<file path="src/rtl/vds2431_mem_pkg.sv">
// rtl/vds2431_mem_pkg.sv - shared function codes, select indices, dispatcher states and defaults
package vds2431_mem_pkg;

  localparam logic [7:0] CODE_WRITE_SCRATCH = 8'h0F;
  localparam logic [7:0] CODE_READ_SCRATCH  = 8'hAA;
  localparam logic [7:0] CODE_COPY_SCRATCH  = 8'h55;
  localparam logic [7:0] CODE_READ_MEMORY   = 8'hF0;

  localparam logic [1:0] SEL_WRITE_SCRATCH = 2'd0;
  localparam logic [1:0] SEL_READ_SCRATCH  = 2'd1;
  localparam logic [1:0] SEL_COPY_SCRATCH  = 2'd2;
  localparam logic [1:0] SEL_READ_MEMORY   = 2'd3;

  localparam logic [19:0] TIMEOUT_CYCLES_DEFAULT = 20'd600000;

  typedef enum logic [2:0] {
    ST_IDLE   = 3'd0,
    ST_GETCMD = 3'd1,
    ST_DECODE = 3'd2,
    ST_RUN    = 3'd3,
    ST_FINISH = 3'd4
  } dispState_t;

  // Returns {valid, sel}; unknown codes come back with valid = 0.
  function automatic logic [2:0] decodeCmd(input logic [7:0] code);
    case (code)
      CODE_WRITE_SCRATCH: decodeCmd = {1'b1, SEL_WRITE_SCRATCH};
      CODE_READ_SCRATCH:  decodeCmd = {1'b1, SEL_READ_SCRATCH};
      CODE_COPY_SCRATCH:  decodeCmd = {1'b1, SEL_COPY_SCRATCH};
      CODE_READ_MEMORY:   decodeCmd = {1'b1, SEL_READ_MEMORY};
      default:            decodeCmd = 3'b000;
    endcase
  endfunction

endpackage

</file>
<file path="src/rtl/virtual_ds2431_mem_dispatch_pos_pulse.sv">
// rtl/virtual_ds2431_mem_dispatch_pos_pulse.sv - posPulse: one-cycle pulse on a rising edge of a level input
module posPulse (
  input  logic clk,
  input  logic nRst,
  input  logic sig,
  output logic pulse
);

  logic sigQ;

  always_ff @(posedge clk or negedge nRst) begin
    if (!nRst) sigQ <= 1'b0;
    else       sigQ <= sig;
  end

  assign pulse = sig & ~sigQ;

endmodule

</file>
<file path="src/rtl/virtual_ds2431_mem_dispatch.sv">
// rtl/virtual_ds2431_mem_dispatch.sv - memory-function dispatcher sharing one byte transceiver
// Optional RUN watchdog: define VDS2431_MEM_DISPATCH_TIMEOUT_EN.
module virtual_ds2431_mem_dispatch
  import vds2431_mem_pkg::*;
#(
  parameter logic [19:0] TIMEOUT_CYCLES = TIMEOUT_CYCLES_DEFAULT
) (
  input  logic       clk,
  input  logic       nRst,
  input  logic       memCmdTrig,
  input  logic [7:0] receiveDat,
  input  logic       ByteTransDone,
  output logic       transTrig,
  output logic       nRxTx,
  output logic [3:0] subRunTrig,
  input  logic [3:0] subTransTrig,
  input  logic [3:0] subNRxTx,
  output logic [3:0] subByteDone,
  input  logic [3:0] subCmdDone,
  input  logic [3:0] subCmdFailed,
  output logic       busy,
  output logic       cmdDone,
  output logic       cmdFailed,
  output logic       cmdTimeout,
  output logic [7:0] cmdCode
);

  dispState_t state, nextState;
  logic [1:0] sel, nextSel;
  logic [1:0] settleCnt, nextSettleCnt;
  logic       abortPend, nextAbortPend;
  logic       nextBusy, nextDone, nextFailed;
  logic [7:0] nextCmdCode;
  logic       cmdPulse, bytePulse;
  logic [2:0] decoded;

  posPulse uCmdEdge  (.clk(clk), .nRst(nRst), .sig(memCmdTrig),    .pulse(cmdPulse));
  posPulse uByteEdge (.clk(clk), .nRst(nRst), .sig(ByteTransDone), .pulse(bytePulse));

  assign decoded = decodeCmd(cmdCode);

`ifdef VDS2431_MEM_DISPATCH_TIMEOUT_EN
  logic [19:0] wdCnt, nextWdCnt;
  logic        timeoutQ, nextTimeout;
  assign cmdTimeout = timeoutQ;
`else
  logic unusedTimeoutParam;
  assign unusedTimeoutParam = ^TIMEOUT_CYCLES;
  assign cmdTimeout = 1'b0;
`endif

  always_ff @(posedge clk or negedge nRst) begin
    if (!nRst) begin
      state     <= ST_IDLE;
      sel       <= 2'd0;
      settleCnt <= 2'd0;
      abortPend <= 1'b0;
      busy      <= 1'b0;
      cmdDone   <= 1'b0;
      cmdFailed <= 1'b0;
      cmdCode   <= 8'h00;
`ifdef VDS2431_MEM_DISPATCH_TIMEOUT_EN
      wdCnt     <= 20'd0;
      timeoutQ  <= 1'b0;
`endif
    end else begin
      state     <= nextState;
      sel       <= nextSel;
      settleCnt <= nextSettleCnt;
      abortPend <= nextAbortPend;
      busy      <= nextBusy;
      cmdDone   <= nextDone;
      cmdFailed <= nextFailed;
      cmdCode   <= nextCmdCode;
`ifdef VDS2431_MEM_DISPATCH_TIMEOUT_EN
      wdCnt     <= nextWdCnt;
      timeoutQ  <= nextTimeout;
`endif
    end
  end

  always_comb begin
    nextState     = state;
    nextSel       = sel;
    nextSettleCnt = settleCnt;
    nextAbortPend = abortPend;
    nextBusy      = busy;
    nextDone      = cmdDone;
    nextFailed    = cmdFailed;
    nextCmdCode   = cmdCode;
`ifdef VDS2431_MEM_DISPATCH_TIMEOUT_EN
    nextWdCnt     = wdCnt;
    nextTimeout   = timeoutQ;
`endif
    transTrig     = 1'b0;
    nRxTx         = 1'b0;
    subRunTrig    = 4'b0000;
    subByteDone   = 4'b0000;

    if (state == ST_RUN) begin
      subRunTrig  = 4'b0001 << sel;
      subByteDone = {4{ByteTransDone}} & (4'b0001 << sel);
      transTrig   = subTransTrig[sel];
      nRxTx       = subNRxTx[sel];
    end else if (state == ST_GETCMD) begin
      transTrig   = 1'b1;
    end

    // An abort parks in IDLE for one cycle so every run trigger drops before GETCMD.
    if (cmdPulse && state != ST_IDLE) begin
      nextState     = ST_IDLE;
      nextAbortPend = 1'b1;
      nextBusy      = 1'b1;
      nextDone      = 1'b0;
      nextFailed    = 1'b0;
      nextCmdCode   = 8'h00;
`ifdef VDS2431_MEM_DISPATCH_TIMEOUT_EN
      nextTimeout   = 1'b0;
`endif
    end else begin
      case (state)
        ST_IDLE: begin
          if (cmdPulse || abortPend) begin
            nextState     = ST_GETCMD;
            nextAbortPend = 1'b0;
            nextBusy      = 1'b1;
            nextDone      = 1'b0;
            nextFailed    = 1'b0;
            nextCmdCode   = 8'h00;
`ifdef VDS2431_MEM_DISPATCH_TIMEOUT_EN
            nextTimeout   = 1'b0;
`endif
          end
        end
        ST_GETCMD: begin
          if (bytePulse) begin
            nextCmdCode = receiveDat;
            nextState   = ST_DECODE;
          end
        end
        ST_DECODE: begin
          nextSettleCnt = 2'd0;
`ifdef VDS2431_MEM_DISPATCH_TIMEOUT_EN
          nextWdCnt     = 20'd0;
`endif
          if (decoded[2]) begin
            nextSel   = decoded[1:0];
            nextState = ST_RUN;
          end else begin
            nextState  = ST_FINISH;
            nextFailed = 1'b1;
            nextBusy   = 1'b0;
          end
        end
        ST_RUN: begin
`ifdef VDS2431_MEM_DISPATCH_TIMEOUT_EN
          nextWdCnt = wdCnt + 20'd1;
`endif
          // The first two RUN cycles cover the selected function's reset latency.
          if (settleCnt != 2'd2) begin
            nextSettleCnt = settleCnt + 2'd1;
          end else if (subCmdFailed[sel]) begin
            nextState  = ST_FINISH;
            nextFailed = 1'b1;
            nextBusy   = 1'b0;
          end else if (subCmdDone[sel]) begin
            nextState  = ST_FINISH;
            nextDone   = 1'b1;
            nextBusy   = 1'b0;
          end
`ifdef VDS2431_MEM_DISPATCH_TIMEOUT_EN
          if (nextState == ST_RUN && wdCnt == TIMEOUT_CYCLES - 20'd1) begin
            nextState   = ST_FINISH;
            nextFailed  = 1'b1;
            nextTimeout = 1'b1;
            nextBusy    = 1'b0;
          end
`endif
        end
        ST_FINISH: begin
          nextState = ST_IDLE;
          nextBusy  = 1'b0;
        end
        default: begin
          nextState = ST_IDLE;
        end
      endcase
    end
  end

endmodule

</file>
<file path="config.mk">
export PLATFORM = ihp-sg13g2
export DESIGN_NAME = virtual_ds2431_mem_dispatch
export DESIGN_NICKNAME = d
export VERILOG_FILES = /design/src/rtl/vds2431_mem_pkg.sv /design/src/rtl/virtual_ds2431_mem_dispatch_pos_pulse.sv /design/src/rtl/virtual_ds2431_mem_dispatch.sv
export SDC_FILE = /design/constraint.sdc
export NUM_CORES = 1
export LEC_CHECK = 0
export BUFFER_PORTS_ARGS = -buffer_cell sg13g2_buf_2
export CAP_MARGIN = 20
export CORE_UTILIZATION = 55
export DETAILED_ROUTE_END_ITERATION = 12
export HOLD_SLACK_MARGIN = 0.15
export PLACE_DENSITY = 0.86
export SYNTH_ARGS = -nofsm -noshare
export SYNTH_HDL_FRONTEND = slang
export SYNTH_SLANG_ARGS = --single-unit
export TNS_END_PERCENT = 100
</file>
<file path="constraint.sdc">
create_clock -name clk -period 1.87 [get_ports clk]
set_input_delay 0.187 -clock clk [delete_from_list [all_inputs] [get_ports clk]]
set_output_delay 0.187 -clock clk [all_outputs]
set_load 0.01 [all_outputs]
</file>
======== Word-level counts from Yosys, hierarchy flattened ========
Cells that the tools add are included.
storage, ports and cells
  register bits after elaboration ......... 21
  input bits .............................. 28
  output and inout bits ................... 22
  logic and storage cells ................. 104
cells by class
  add/sub/neg operators ................... 1
  $lt $le $gt $ge ......................... 1
  equality and inequality tests ........... 18
  shift-type cells ........................ 1
  mux-type cells .......................... 48
  bitwise gates (word level) .............. 6
  reduce and logical (&&, ||, !) cells .... 19
operators with widths
  cell                number
  $mux 1              24
  $mux 8              3
  $pmux 3 s4          2
  $mux 3              7
  $eq 8x8->1 const B  2
  $pmux 8 s2          1
  $reduce_and 5->1    3
  $ne 3x3->1 const B  4
  $reduce_and 3->1    3
  $reduce_bool 3->1   3
  $bmux 1 s2          4
  $eq 8x4->1 const B  1
  $eq 8x7->1 const B  1
  $mux 4              2
  $eq 3x2->1 const B  2
  $ne 3x1->1 const B  2
  $reduce_bool 2->1   3
  $reduce_bool 5->1   1
  $and 4x4->4         1
  $ne 4x1->1 const B  1
  $pmux 1 s4          1
  $pmux 2 s2          1
  $reduce_and 4->1    1
  $reduce_bool 4->1   1
  other kinds (17)    20

======== Depth between registers and ports, before layout ========
Gate-level depths: netlist (run 1).
  depth in word-level cells ............... 7
  mapped depth ............................ 6
  gate-level depth less buffers ........... 5

======== By module ========
From an unflattened synthesis (run 1), not the netlist that was laid out.
unflattened totals
  cell total of the unflattened synthesis .. 149
  area total of the unflattened synthesis .. 2,362.2 µm²
modules (own cells, without submodules)
  module                       instances  cells an instance  area each (µm²)  seq. area each (µm²)
  virtual_ds2431_mem_dispatch  1          145                2,238.8          930.8
  posPulse                     2          2                  61.7             49.0

======== Least setup slack after synthesis (run 1) ========
Ideal clock, no wire load.
  path type ............................... flip-flop to flip-flop
  start ................................... register sel[0]
  end ..................................... register busy
  library setup time ...................... 122 ps
  arrival time ............................ 1,004 ps
  data required time ...................... 1,748 ps
  setup slack ............................. 744 ps
  stages on the path, launching flop included .. 7
  path buffers ............................ 1
  clock period less this slack ............ 1,126 ps
  cell sequence ........................... dfrbpq_1 -> buf_16 -> mux4_1 -> o21ai_1 -> and2_2 -> nor4_2 -> mux2_1
on the way
  cells in the longest elaborated chain, start to end .. 6
  elaborated cells on any way between the ends .. 10
  those cells by class .................... eq/ne: 1; mux: 8; reduce/logical: 1
RTL lines
  what                          RTL line                            text
  from (decl)                   virtual_ds2431_mem_dispatch.sv:29   logic [1:0] sel, nextSel;
  from (signal assigned)        virtual_ds2431_mem_dispatch.sv:68   sel <= nextSel;
  $bmux 1 s2                    virtual_ds2431_mem_dispatch.sv:162  end else if (subCmdFailed[sel]) begin
  $mux 1 (implied by the code)  virtual_ds2431_mem_dispatch.sv:162
  $mux 1                        virtual_ds2431_mem_dispatch.sv:162
  $mux 1                        virtual_ds2431_mem_dispatch.sv:160  if (settleCnt != 2'd2) begin
  $pmux 1 s4                    virtual_ds2431_mem_dispatch.sv:121  case (state)
  $mux 1                        virtual_ds2431_mem_dispatch.sv:110  if (cmdPulse && state != ST_IDLE) begin
  to (signal assigned)          virtual_ds2431_mem_dispatch.sv:71   busy <= nextBusy;
  to (decl)                     virtual_ds2431_mem_dispatch.sv:21   output logic busy,
Parallel ways exist; a longest one is shown, timed or not. The select of a mux whose other input is x is not followed.
A chain may end at the register's enable or synchronous reset.

======== Worst setup path in the final report (run 1) ========
  start ................................... input memCmdTrig
  end ..................................... register cmdCode[2]
on the way
  cells in the longest elaborated chain, start to end .. 4
  elaborated cells on any way between the ends .. 8
  those cells by class .................... eq/ne: 2; mux: 1; bitwise: 1; reduce/logical: 4
RTL lines
  what                                                   RTL line                                                                text
  from (decl)                                            virtual_ds2431_mem_dispatch.sv:10                                       input logic memCmdTrig,
  $and 1x1->1 (*)                                        virtual_ds2431_mem_dispatch_pos_pulse.sv:16                             assign pulse = sig & ~sigQ;
  $logic_and 1x1->1 or $logic_or 1x1->1 (tied branches)  virtual_ds2431_mem_dispatch.sv:110, virtual_ds2431_mem_dispatch.sv:123
  $ne 3x2->1 (no line), or another cell as far along     --
  $reduce_and 3->1 (no line)                             --
  to (signal assigned)                                   virtual_ds2431_mem_dispatch.sv:74                                       cmdCode <= nextCmdCode;
  to (decl)                                              virtual_ds2431_mem_dispatch.sv:25                                       output logic [7:0] cmdCode
Every way passes the cells marked *; elsewhere a longest branch is shown, timed or not.

==> out/results.ini, run 1 <==
[clock_tree]
insertion_delay_ps=210
path_clk_slew_ps=70
ctsHtreeMaxLevel=2
cts_buffer_depth=2
post-cts-setup-buffers=0
cts_root_buf=buf_2
clock_sinks=21
cts_tree=done
cts_buffers=5

[floorplan]
taps=0
ioPinCount=50
start_util_pct=57.5
dieArea_um2=10300
fp-row-count=17
die_y_um=101
die_w_um=101
fp.coreArea_um2=4230

[power_and_ir_drop]
power.internal_w=0.00127
p_sw_share_pct=29.8
p_per_area_nw_per_um2=632
cellLeakagePower_nw=99.3
clkPwrFrac_pct=8.7
p_sw_w=0.000541
peakVddDrop_uv=4020
seq_power_share_pct=51.9
power_w=0.00181
combPwrFrac_pct=39.4

[logic_synthesis]
ys_top_cells_by_count=dfrbpq_1, and2_1, mux2_1
synth_compound_area_share_pct=7.16
yosys-top-cells-area=dfrbpq_1, mux2_1, mux4_1
synth_area_um2=2430
synth_comb_area_leader=simple AND/OR/NAND/NOR gates
yosys.area_share.simple_pct=28.5
ys_warn_count=1
synth_xor_area_share_pct=0
synth.avg_cell_area_um2=17.5
synthCells=139
synth_cell_type_count=33
ys_ff_latch=21
yosysTopAreaCellShare_pct=42.3
yosys-mux-area-fraction_pct=13.7
synth.most_common_cell=dfrbpq_1
synth_ff_type=dfrbpq_1
yosysTopAreaCell=dfrbpq_1
yosysSeqAreaShare_pct=42.3
syn_nets=167

[grt]
grt.metal3_usage_pct=9.50
use_metal2_pct=20.7
antenna_found_initial=0
grt_pass1_vias=1281
grt_overflow=0
grt_start_max_net_pins=9
grt-busiest-layer=Metal2
grtUsagemetal4_pct=0.517
grt_pass1_wl_um=8280
grtUsageTotal_pct=7.25

[route]
drt-wirelength-per-cell_um=25.0
drt_wl_total_um=4950
drc_errors=0
ant_nets=0
dr.pass1.iters=4
drtIter0Drc=118
viasPerCell=6.02
via_count=1191

[layout]
finalInstanceArea_um2=2870
layout.nets=225
final.fill_count=222
drive_gt1_share_pct=31.8
antennaDiodeCount=0
stdcell_count=198
area.growth.synth_to_final_pct=18.1

[worst_setup_path]
worstSetupPathType=in -> reg
worst_ep_arrival_time_ps=1570
cp.required_ps=1960
crit_slowest_cell=o21ai_1
path_cells=dlygate4sd3_1 > buf_2 > nor2b_2 > buf_1 > o21ai_1 > mux2_1
worstSetupStartpointType=input pin
cp_max_fo=8
cp_slowest_stage_delay_ps=450
worstSetupStartpoint=memCmdTrig
critPathCaptureType=register
rr_startpoint=state[1]

[sta]
worst_slew_pin_slew_ps=535
timing.fmax_ghz=0.675
setup_viol_count_final=0
relSlewSlack_pct=78.7
fin_tns_setup_ps=0
drv_slew=0
fin_skew_ps=10.9
fin_crit_sh_pct=79.3
drv_fanout=0
fin_crit_ps=1480
hold_violations=0
rsz0062_at_grt=false

[run]
max_cap_violations=0

[placed_design]
place_area_um2=2780
dp_hpwl_um=4110
placedCellCount=188
numPortBuffers=48
place.gp.congestion=0.509

[worst_hold_path]
min_path_type=in -> async

[run_status]
status=finished clean

logic make-up after synthesis:
group                  Yosys count
muxes                           14
other                            1
DFF                             21
AOI/OAI and AO/OA               18
and+or+nand+nor                 70
buffers and inverters           15
sequential cells by signal, indices dropped and copies added, names as in the netlist:
signal and cells:
state 3, sel 2, uByteEdge.sigQ 1, settleCnt 2, cmdCode 8, busy 1, cmdDone 1, uCmdEdge.sigQ 1
abortPend 1, cmdFailed 1
area by class of cell:
type | instances | area [um2] | area share (%)
multi-input combinational | 102 | 1200 | 41.8
sequential | 21 | 1030 | 35.8
timing repair buffer | 59 | 533 | 18.6
clock buffer | 5 | 45.4 | 1.58
inverter | 7 | 38.1 | 1.33
clock inverter | 3 | 16.3 | 0.569
tie | 1 | 7.26 | 0.253
cell usage in the layout (no fill, tap or decap), types with 3 or more instances in the layout:
master	n
dfrbpq_1	21
a22oi_1	4
mux2_1	10
nor3_1	7
buf_2	53
nand2b_1	3
o21ai_1	6
mux4_1	4
inv_1	10
buf_1	9
nor2_1	9
and2_1	10
nor2b_1	8
nor4_1	5
nand2_1	8
a21oi_1	7
layer usage:
layer	routed length, um	vias up	share of wire, %
Metal1	-	621	-
Metal2	2880	525	58
Metal3	1830	45	37
Metal4	240	0	4.8
Metal5	0	-	0
per-stage QoR:
stage	setup WS [ps]	util, %	hold slack, ps
2_1_floorplan	744	-	219
3_3_place_gp	554	65.7	271
3_5_place_dp	483	65.7	288
4_1_cts	371	67.9	209
5_1_grt	292	67.9	192
6_report	387	67.9	215
critical path, delay by kind of cell:
kind / cells / cell delay (ps)
and+or+nand+nor: 1 / 110
muxes: 1 / 260
AOI/OAI and AO/OA: 1 / 450
buffers and inverters: 3 / 570
power groups by stage:
stage               sequential, W  combinational [W]  clock, W
floorplan                0.000952           0.000510         0
global route             0.000965           0.000792  0.000180
global placement         0.000942           0.000681         0
CTS                      0.000945           0.000717  0.000162
finish                   0.000943           0.000714  0.000158
detailed placement       0.000957           0.000709         0
worst paths after layout:
check | to | slack, ps | cells past startpoint
min in group clk | cmdCode[6] | 240 | 3
min reg2reg | cmdFailed | 300 | 2
max | cmdCode[2] | 390 | 6
max in group asynchronous | cmdCode[7] | 1360 | 2
min | abortPend | 220 | 1
max reg2reg | cmdCode[2] | 460 | 5
what timing repair did:
action | in CTS | in global routing
resized for setup | 0 | 0
hold endpoints to repair | 2 | 0
hold buffers | 2 | 0
Power figures use the tool's default switching activity.
==> run 2, diff against run 1 <==
--- a/config.mk
+++ b/config.mk
@@ -7,10 +7,10 @@
 export LEC_CHECK = 0
 export BUFFER_PORTS_ARGS = -buffer_cell sg13g2_buf_2
 export CAP_MARGIN = 20
-export CORE_UTILIZATION = 55
+export CORE_UTILIZATION = 52
 export DETAILED_ROUTE_END_ITERATION = 12
 export HOLD_SLACK_MARGIN = 0.15
-export PLACE_DENSITY = 0.86
+export PLACE_DENSITY = 0.82
 export SYNTH_ARGS = -nofsm -noshare
 export SYNTH_HDL_FRONTEND = slang
 export SYNTH_SLANG_ARGS = --single-unit
==> constraint.sdc (replaced) <==
create_clock -name clk -period 1.5 [get_ports clk]
set_input_delay 0.15 -clock clk [delete_from_list [all_inputs] [get_ports clk]]
set_output_delay 0.15 -clock clk [all_outputs]
set_load 0.01 [all_outputs]
==> run 2 against run 1 <==
Net effect:
- clock power up 24%
- design area up 0.51%
- critical path depth up 2
- routed wire length up 7.2%
- core utilization down 1.6 points
- die area up 3.8%
- power up 26%
- count of clock-buffer cells in the layout unchanged
- first-iteration DRC count up 54%
- sequential cell count unchanged
- largest cell class unchanged
- largest power group unchanged
- highest routed layer unchanged
==> out/results.ini, run 2 (synthesis results as in run 1) <==
[grt]
grt_start_max_net_pins=9
grt_pass1_vias=1274
grt_pass1_wl_um=8330
grt_overflow=0
antenna_found_initial=0
grtUsageTotal_pct=7.23

[worst_setup_path]
crit_slowest_cell=dlygate4sd3_1
rr_startpoint=state[1]
cp_num_buf_inv=3
critPathCaptureType=register
cp.required_ps=1580
worstSetupPathType=in -> reg
worstSetupStartpointType=input pin
cp_slowest_stage_delay_ps=360
worst_ep_arrival_time_ps=1510
timing.rr.end=state[0]
rr_worst_depth=5
critPathTopFamily=simple AND/OR/NAND/NOR gates
path_cells=dlygate4sd3_1 > buf_2 > nor2b_2 > buf_1 > nand2b_2 > or4_1 > or3_1 > o21ai_1
ff2ff_setup_slack_ps=220
cp_max_fo=7

[layout]
layout.nets=227
final.fill_count=215
regArea_um2=1030
reg.largest.list=cmdCode x8, state x3
final_cell_mix=buf_2, dfrbpq_1, buf_1
drive_gt1_share_pct=31.5
antennaDiodeCount=0
final_common_cell=buf_2
area.growth.synth_to_final_pct=18.7
multi_input_area_um2=1200
largest_reg_flops=8
regMostFlops=cmdCode

[floorplan]
start_util_pct=55.9
taps=0
die_w_um=103
fp-row-count=17
fp.coreArea_um2=4350
die_y_um=103
ioPinCount=50
dieArea_um2=10700

[clock_tree]
cts_buffers=5
ctsHoldBuffers=2
ctsHtreeMaxLevel=2
ctsResizeCount=0
path_clk_slew_ps=60
cts_buffer_depth=2
cts_root_buf=buf_2
cts_tree=done
insertion_delay_ps=200
post-cts-setup-buffers=0
clock_sinks=21

[placed_design]
dp_hpwl_um=4190
place.gp.congestion=0.509
numPortBuffers=48

[route]
dr.pass1.iters=4
via_count=1255
drtIter0Drc=182
drt_wl_total_um=5310
ant_nets=0
route.metal4.wl_um=392
viasPerCell=6.28
drt-wirelength-per-cell_um=26.5
routed-wl-metal3_um=1950
drc_errors=0
wl_metal2_um=2970

[power_and_ir_drop]
clkPwrFrac_pct=8.6
combPwrFrac_pct=39.7
p_sw_share_pct=30.3
power.internal_w=0.00159
peakVddDrop_uv=4740
p_per_area_nw_per_um2=790
cellLeakagePower_nw=109
p_sw_w=0.000690
power_w=0.00228
seq_power_share_pct=51.7

[sta]
drv_fanout=0
setup_viol_count_final=0
hold_violations=0
timing.fmax_ghz=0.699
fin_skew_ps=3.51
fin_tns_setup_ps=0
worst_slew_pin_slew_ps=397
relSlewSlack_pct=84.2
rsz0062_at_grt=false
fin_crit_ps=1430
fin_crit_sh_pct=95.3
drv_slew=0

[worst_hold_path]
min_path_type=in -> async

[run_status]
status=finished clean

[run]
max_cap_violations=0

==> run 2: changes by cell type in the layout (fill, tap and decap cells not counted) <==
cell   delta
buf_1     +2
==> run 2: metal layers <==
metal | vias up | track usage [%] | share of wire [%]
Metal1 | 627 | - | -
Metal2 | 558 | 21.0 | 56
Metal3 | 70 | 9.20 | 37
Metal4 | 0 | 0.366 | 7.4
Metal5 | - | 0 | 0
==> run 2: final cells by class <==
cell class | count | share of cell area [%]
tie | 1 | 0.252
clock buffer | 5 | 1.57
timing repair buffer | 61 | 19.0
clock inverter | 3 | 0.566
inverter | 7 | 1.32
multi-input combinational | 102 | 41.6
sequential | 21 | 35.7
==> run 2: how the worst max path moves through the flow <==
stage,from,end,slack (ps),cells after the start
floorplan,sel[0],busy,370,6
global placement,memCmdTrig,sel[1],290,7
CTS,memCmdTrig,sel[1],90,8
detailed placement,memCmdTrig,busy,260,7
finish,memCmdTrig,sel[1],70,8
global route,memCmdTrig,sel[1],30,8
==> run 2: per-stage QoR <==
stage / std cells / utilization, % / area [um2] / hold slack [ps] / setup slack, ps
2_1_floorplan: 139 / - / 2430 / 182 / 374
5_1_grt: 200 / 66.3 / 2880 / 157 / 25.5
3_5_place_dp: 190 / 64.2 / 2790 / 250 / 258
4_1_cts: 200 / 66.3 / 2880 / 171 / 91.4
6_report: 200 / 66.3 / 2880 / 172 / 70.3
3_3_place_gp: 190 / 64.2 / 2790 / 248 / 287
==> run 2: power by group through the flow <==
stage	Sequential (W)	Combinational (W)	Clock, W
6_report	0.00118	0.000905	0.000196
5_1_grt	0.00120	0.000995	0.000224
4_1_cts	0.00118	0.000903	0.000201
3_5_place_dp	0.00119	0.000893	0
3_3_place_gp	0.00118	0.000866	0
2_1_floorplan	0.00119	0.000636	0
==> run 3, diff against run 2 <==
--- a/config.mk
+++ b/config.mk
@@ -7,11 +7,12 @@
 export LEC_CHECK = 0
 export BUFFER_PORTS_ARGS = -buffer_cell sg13g2_buf_2
 export CAP_MARGIN = 20
-export CORE_UTILIZATION = 52
+export CORE_UTILIZATION = 51
 export DETAILED_ROUTE_END_ITERATION = 12
 export HOLD_SLACK_MARGIN = 0.15
-export PLACE_DENSITY = 0.82
+export PLACE_DENSITY = 0.81
 export SYNTH_ARGS = -nofsm -noshare
 export SYNTH_HDL_FRONTEND = slang
+export SYNTH_HIERARCHICAL = 1
 export SYNTH_SLANG_ARGS = --single-unit
 export TNS_END_PERCENT = 100
==> run 3 against run 2 <==
Net effect:
- synthesized area down 2.8%
- via count shrank 0.56%
- final cell count grew 7.5%
- global-route usage is 0.42 points lower
- sequential share of layout area shrank 1.0 points
- design area rose by 2.9%
- first-iteration DRC count down 36%
- clock power about the same
==> out/results.ini, run 3 <==
[run_status]
status=finished clean

[logic_synthesis]
synthCells=149
synth.most_common_cell=nand2_1
yosys-top-cells-area=dfrbpq_1, mux4_1, nand2_1
syn_nets=177
yosysTopAreaCell=dfrbpq_1
ys_ff_latch=21
ys_top_cells_by_count=nand2_1, dfrbpq_1, nor2_1, o21ai_1, and2_1
synth_cell_type_count=29
yosysSeqAreaShare_pct=43.6
synth.avg_cell_area_um2=15.9
yosysTopAreaCellShare_pct=43.6
ys_warn_count=5
synth_area_um2=2360
synth_ff_type=dfrbpq_1

[worst_setup_path]
crit_slowest_cell=dlygate4sd3_1
ff2ff_setup_slack_ps=270
path_cells=dlygate4sd3_1 > buf_2 > nor2b_2 > nor2_1 > nand2_2 > or4_1 > and2_1 > a22oi_1
worstSetupPathType=in -> reg
worstSetupStartpointType=input pin
cp-endpoint=state[1]
critPathCaptureType=register
worst_ep_arrival_time_ps=1450
cp_max_fo=7
rr_worst_depth=6
rr_startpoint=state[0]
cp.required_ps=1570
cp_slowest_stage_delay_ps=360
timing.rr.end=cmdCode[1]
worstSetupStartpoint=memCmdTrig

[power_and_ir_drop]
p_sw_w=0.000621
p_sw_share_pct=30.4
p_per_area_nw_per_um2=689
combPwrFrac_pct=35.9
power.internal_w=0.00142
cellLeakagePower_nw=107
peakVddDrop_uv=3960
seq_power_share_pct=54.6
clkPwrFrac_pct=9.4

[grt]
grt_overflow=0
grt_pass1_vias=1229
grt_pass1_wl_um=7930
grt_start_max_net_pins=9
grtUsageTotal_pct=6.82
antenna_found_initial=0

[floorplan]
die_w_um=103
fp.coreArea_um2=4350
taps=0
dieArea_um2=10600
die_y_um=103
start_util_pct=54.3
fp-row-count=17
ioPinCount=50

[clock_tree]
cts_root_buf=buf_2
ctsResizeCount=0
path_clk_slew_ps=60
ctsHoldBuffers=10
insertion_delay_ps=200
clock_sinks=21
cts_buffers=5
post-cts-setup-buffers=0
ctsHtreeMaxLevel=2
cts_tree=done
cts_buffer_depth=2

[run]
max_cap_violations=0

[layout]
post-route-util_pct=68.3
layout.nets=242
final_cell_mix=buf_2, nand2_1, dfrbpq_1, nor2_1, o21ai_1
area.growth.synth_to_final_pct=25.7
antennaDiodeCount=0
regMostFlops=cmdCode
drive_gt1_share_pct=29.3
final_common_cell=buf_2
reg.largest.list=cmdCode x8, state x3
largest_reg_flops=8
stdcell_count=215

[route]
viasPerCell=5.80
dr.pass1.iters=4
drt_wl_total_um=4960
via_count=1248
drc_errors=0
drt-wirelength-per-cell_um=23.1
ant_nets=0
drtIter0Drc=117

[sta]
fin_crit_ps=1370
rsz0062_at_grt=false
fin_tns_setup_ps=0
relSlewSlack_pct=88.3
timing.fmax_ghz=0.729
hold_slack_ps=188
hold_violations=0
fin_crit_sh_pct=91.4
drv_fanout=0
setup_viol_count_final=0
drv_slew=0
fin_skew_ps=2.45
worst_slew_pin_slew_ps=292

[placed_design]
placedCellCount=197
place.gp.congestion=0.534
numPortBuffers=48
dp_hpwl_um=3980

[worst_hold_path]
min_path_type=in -> async

## run 3: cell types whose count changed in the layout (fill, tap and decap cells not counted), moves of 3 or more
cell	previous run	this run
mux2_1	10	2
nor4_1	5	1
inv_1	10	6
nand2_1	8	26
inv_2	0	3
o21ai_1	6	17
a21oi_1	7	4
dlygate4sd3_1	2	10
buf_1	11	8
nor2_1	9	17
## run 3: through the flow
| step | setup WS [ps] | total power, W | cell area (um2) |
|---|---|---|---|
| after floorplan | 441 | 0.00163 | 2360 |
| after global placement | 354 | 0.00182 | 2740 |
| after detailed placement | 313 | 0.00185 | 2740 |
| after CTS | 148 | 0.00205 | 2970 |
| after global routing | 57.3 | 0.00218 | 2970 |
| final | 129 | 0.00205 | 2970 |
## run 3: logic make-up after synthesis
logic type | count (synthesis) | synth area share, %
mux | 7 | 9.60
flops | 21 | 43.6
simple gates | 77 | 28.1
other cells | 1 | 0.307
compound gates | 29 | 12.1
buf+inv | 14 | 6.38
## run 3: worst min path at each step
stage / to / slack, ps
2_1_floorplan: uByteEdge/sigQ / 180
3_3_place_gp: uCmdEdge/sigQ / 250
3_5_place_dp: uCmdEdge/sigQ / 250
4_1_cts: cmdCode[4] / 180
5_1_grt: cmdCode[4] / 170
6_report: cmdCode[6] / 190
## run 3: layout make-up
type                            instances  area (um2)
Fill cell                             205        1380
Multi-Input combinational cell        113        1180
Sequential cell                        21        1030
Timing Repair Buffer                   66         657
Clock buffer                            5        45.4
Inverter                                6        38.1
Clock inverter                          3        16.3
Tie cell                                1        7.26
## run 3: per-layer routing
layer | wire (um) | global-route usage, %
Metal5 | 0 | 0
Metal4 | 145 | 0
Metal3 | 1910 | 9.37
Metal2 | 2910 | 19.2
## run 3: power by group through the flow
stage / logic (W) / registers, W / clock network, W
CTS: 0.000733 / 0.00112 / 0.000199
global route: 0.000822 / 0.00114 / 0.000223
global placement: 0.000692 / 0.00112 / 0
detailed placement: 0.000715 / 0.00113 / 0
floorplan: 0.000508 / 0.00112 / 0
finish: 0.000735 / 0.00112 / 0.000193
## run 3: worst max-delay path, delay by kind of cell
kind,cells,cell delay [ps]
and+or+nand+nor,5,800
AOI/OAI and AO/OA,1,70
buffers and inverters,2,440
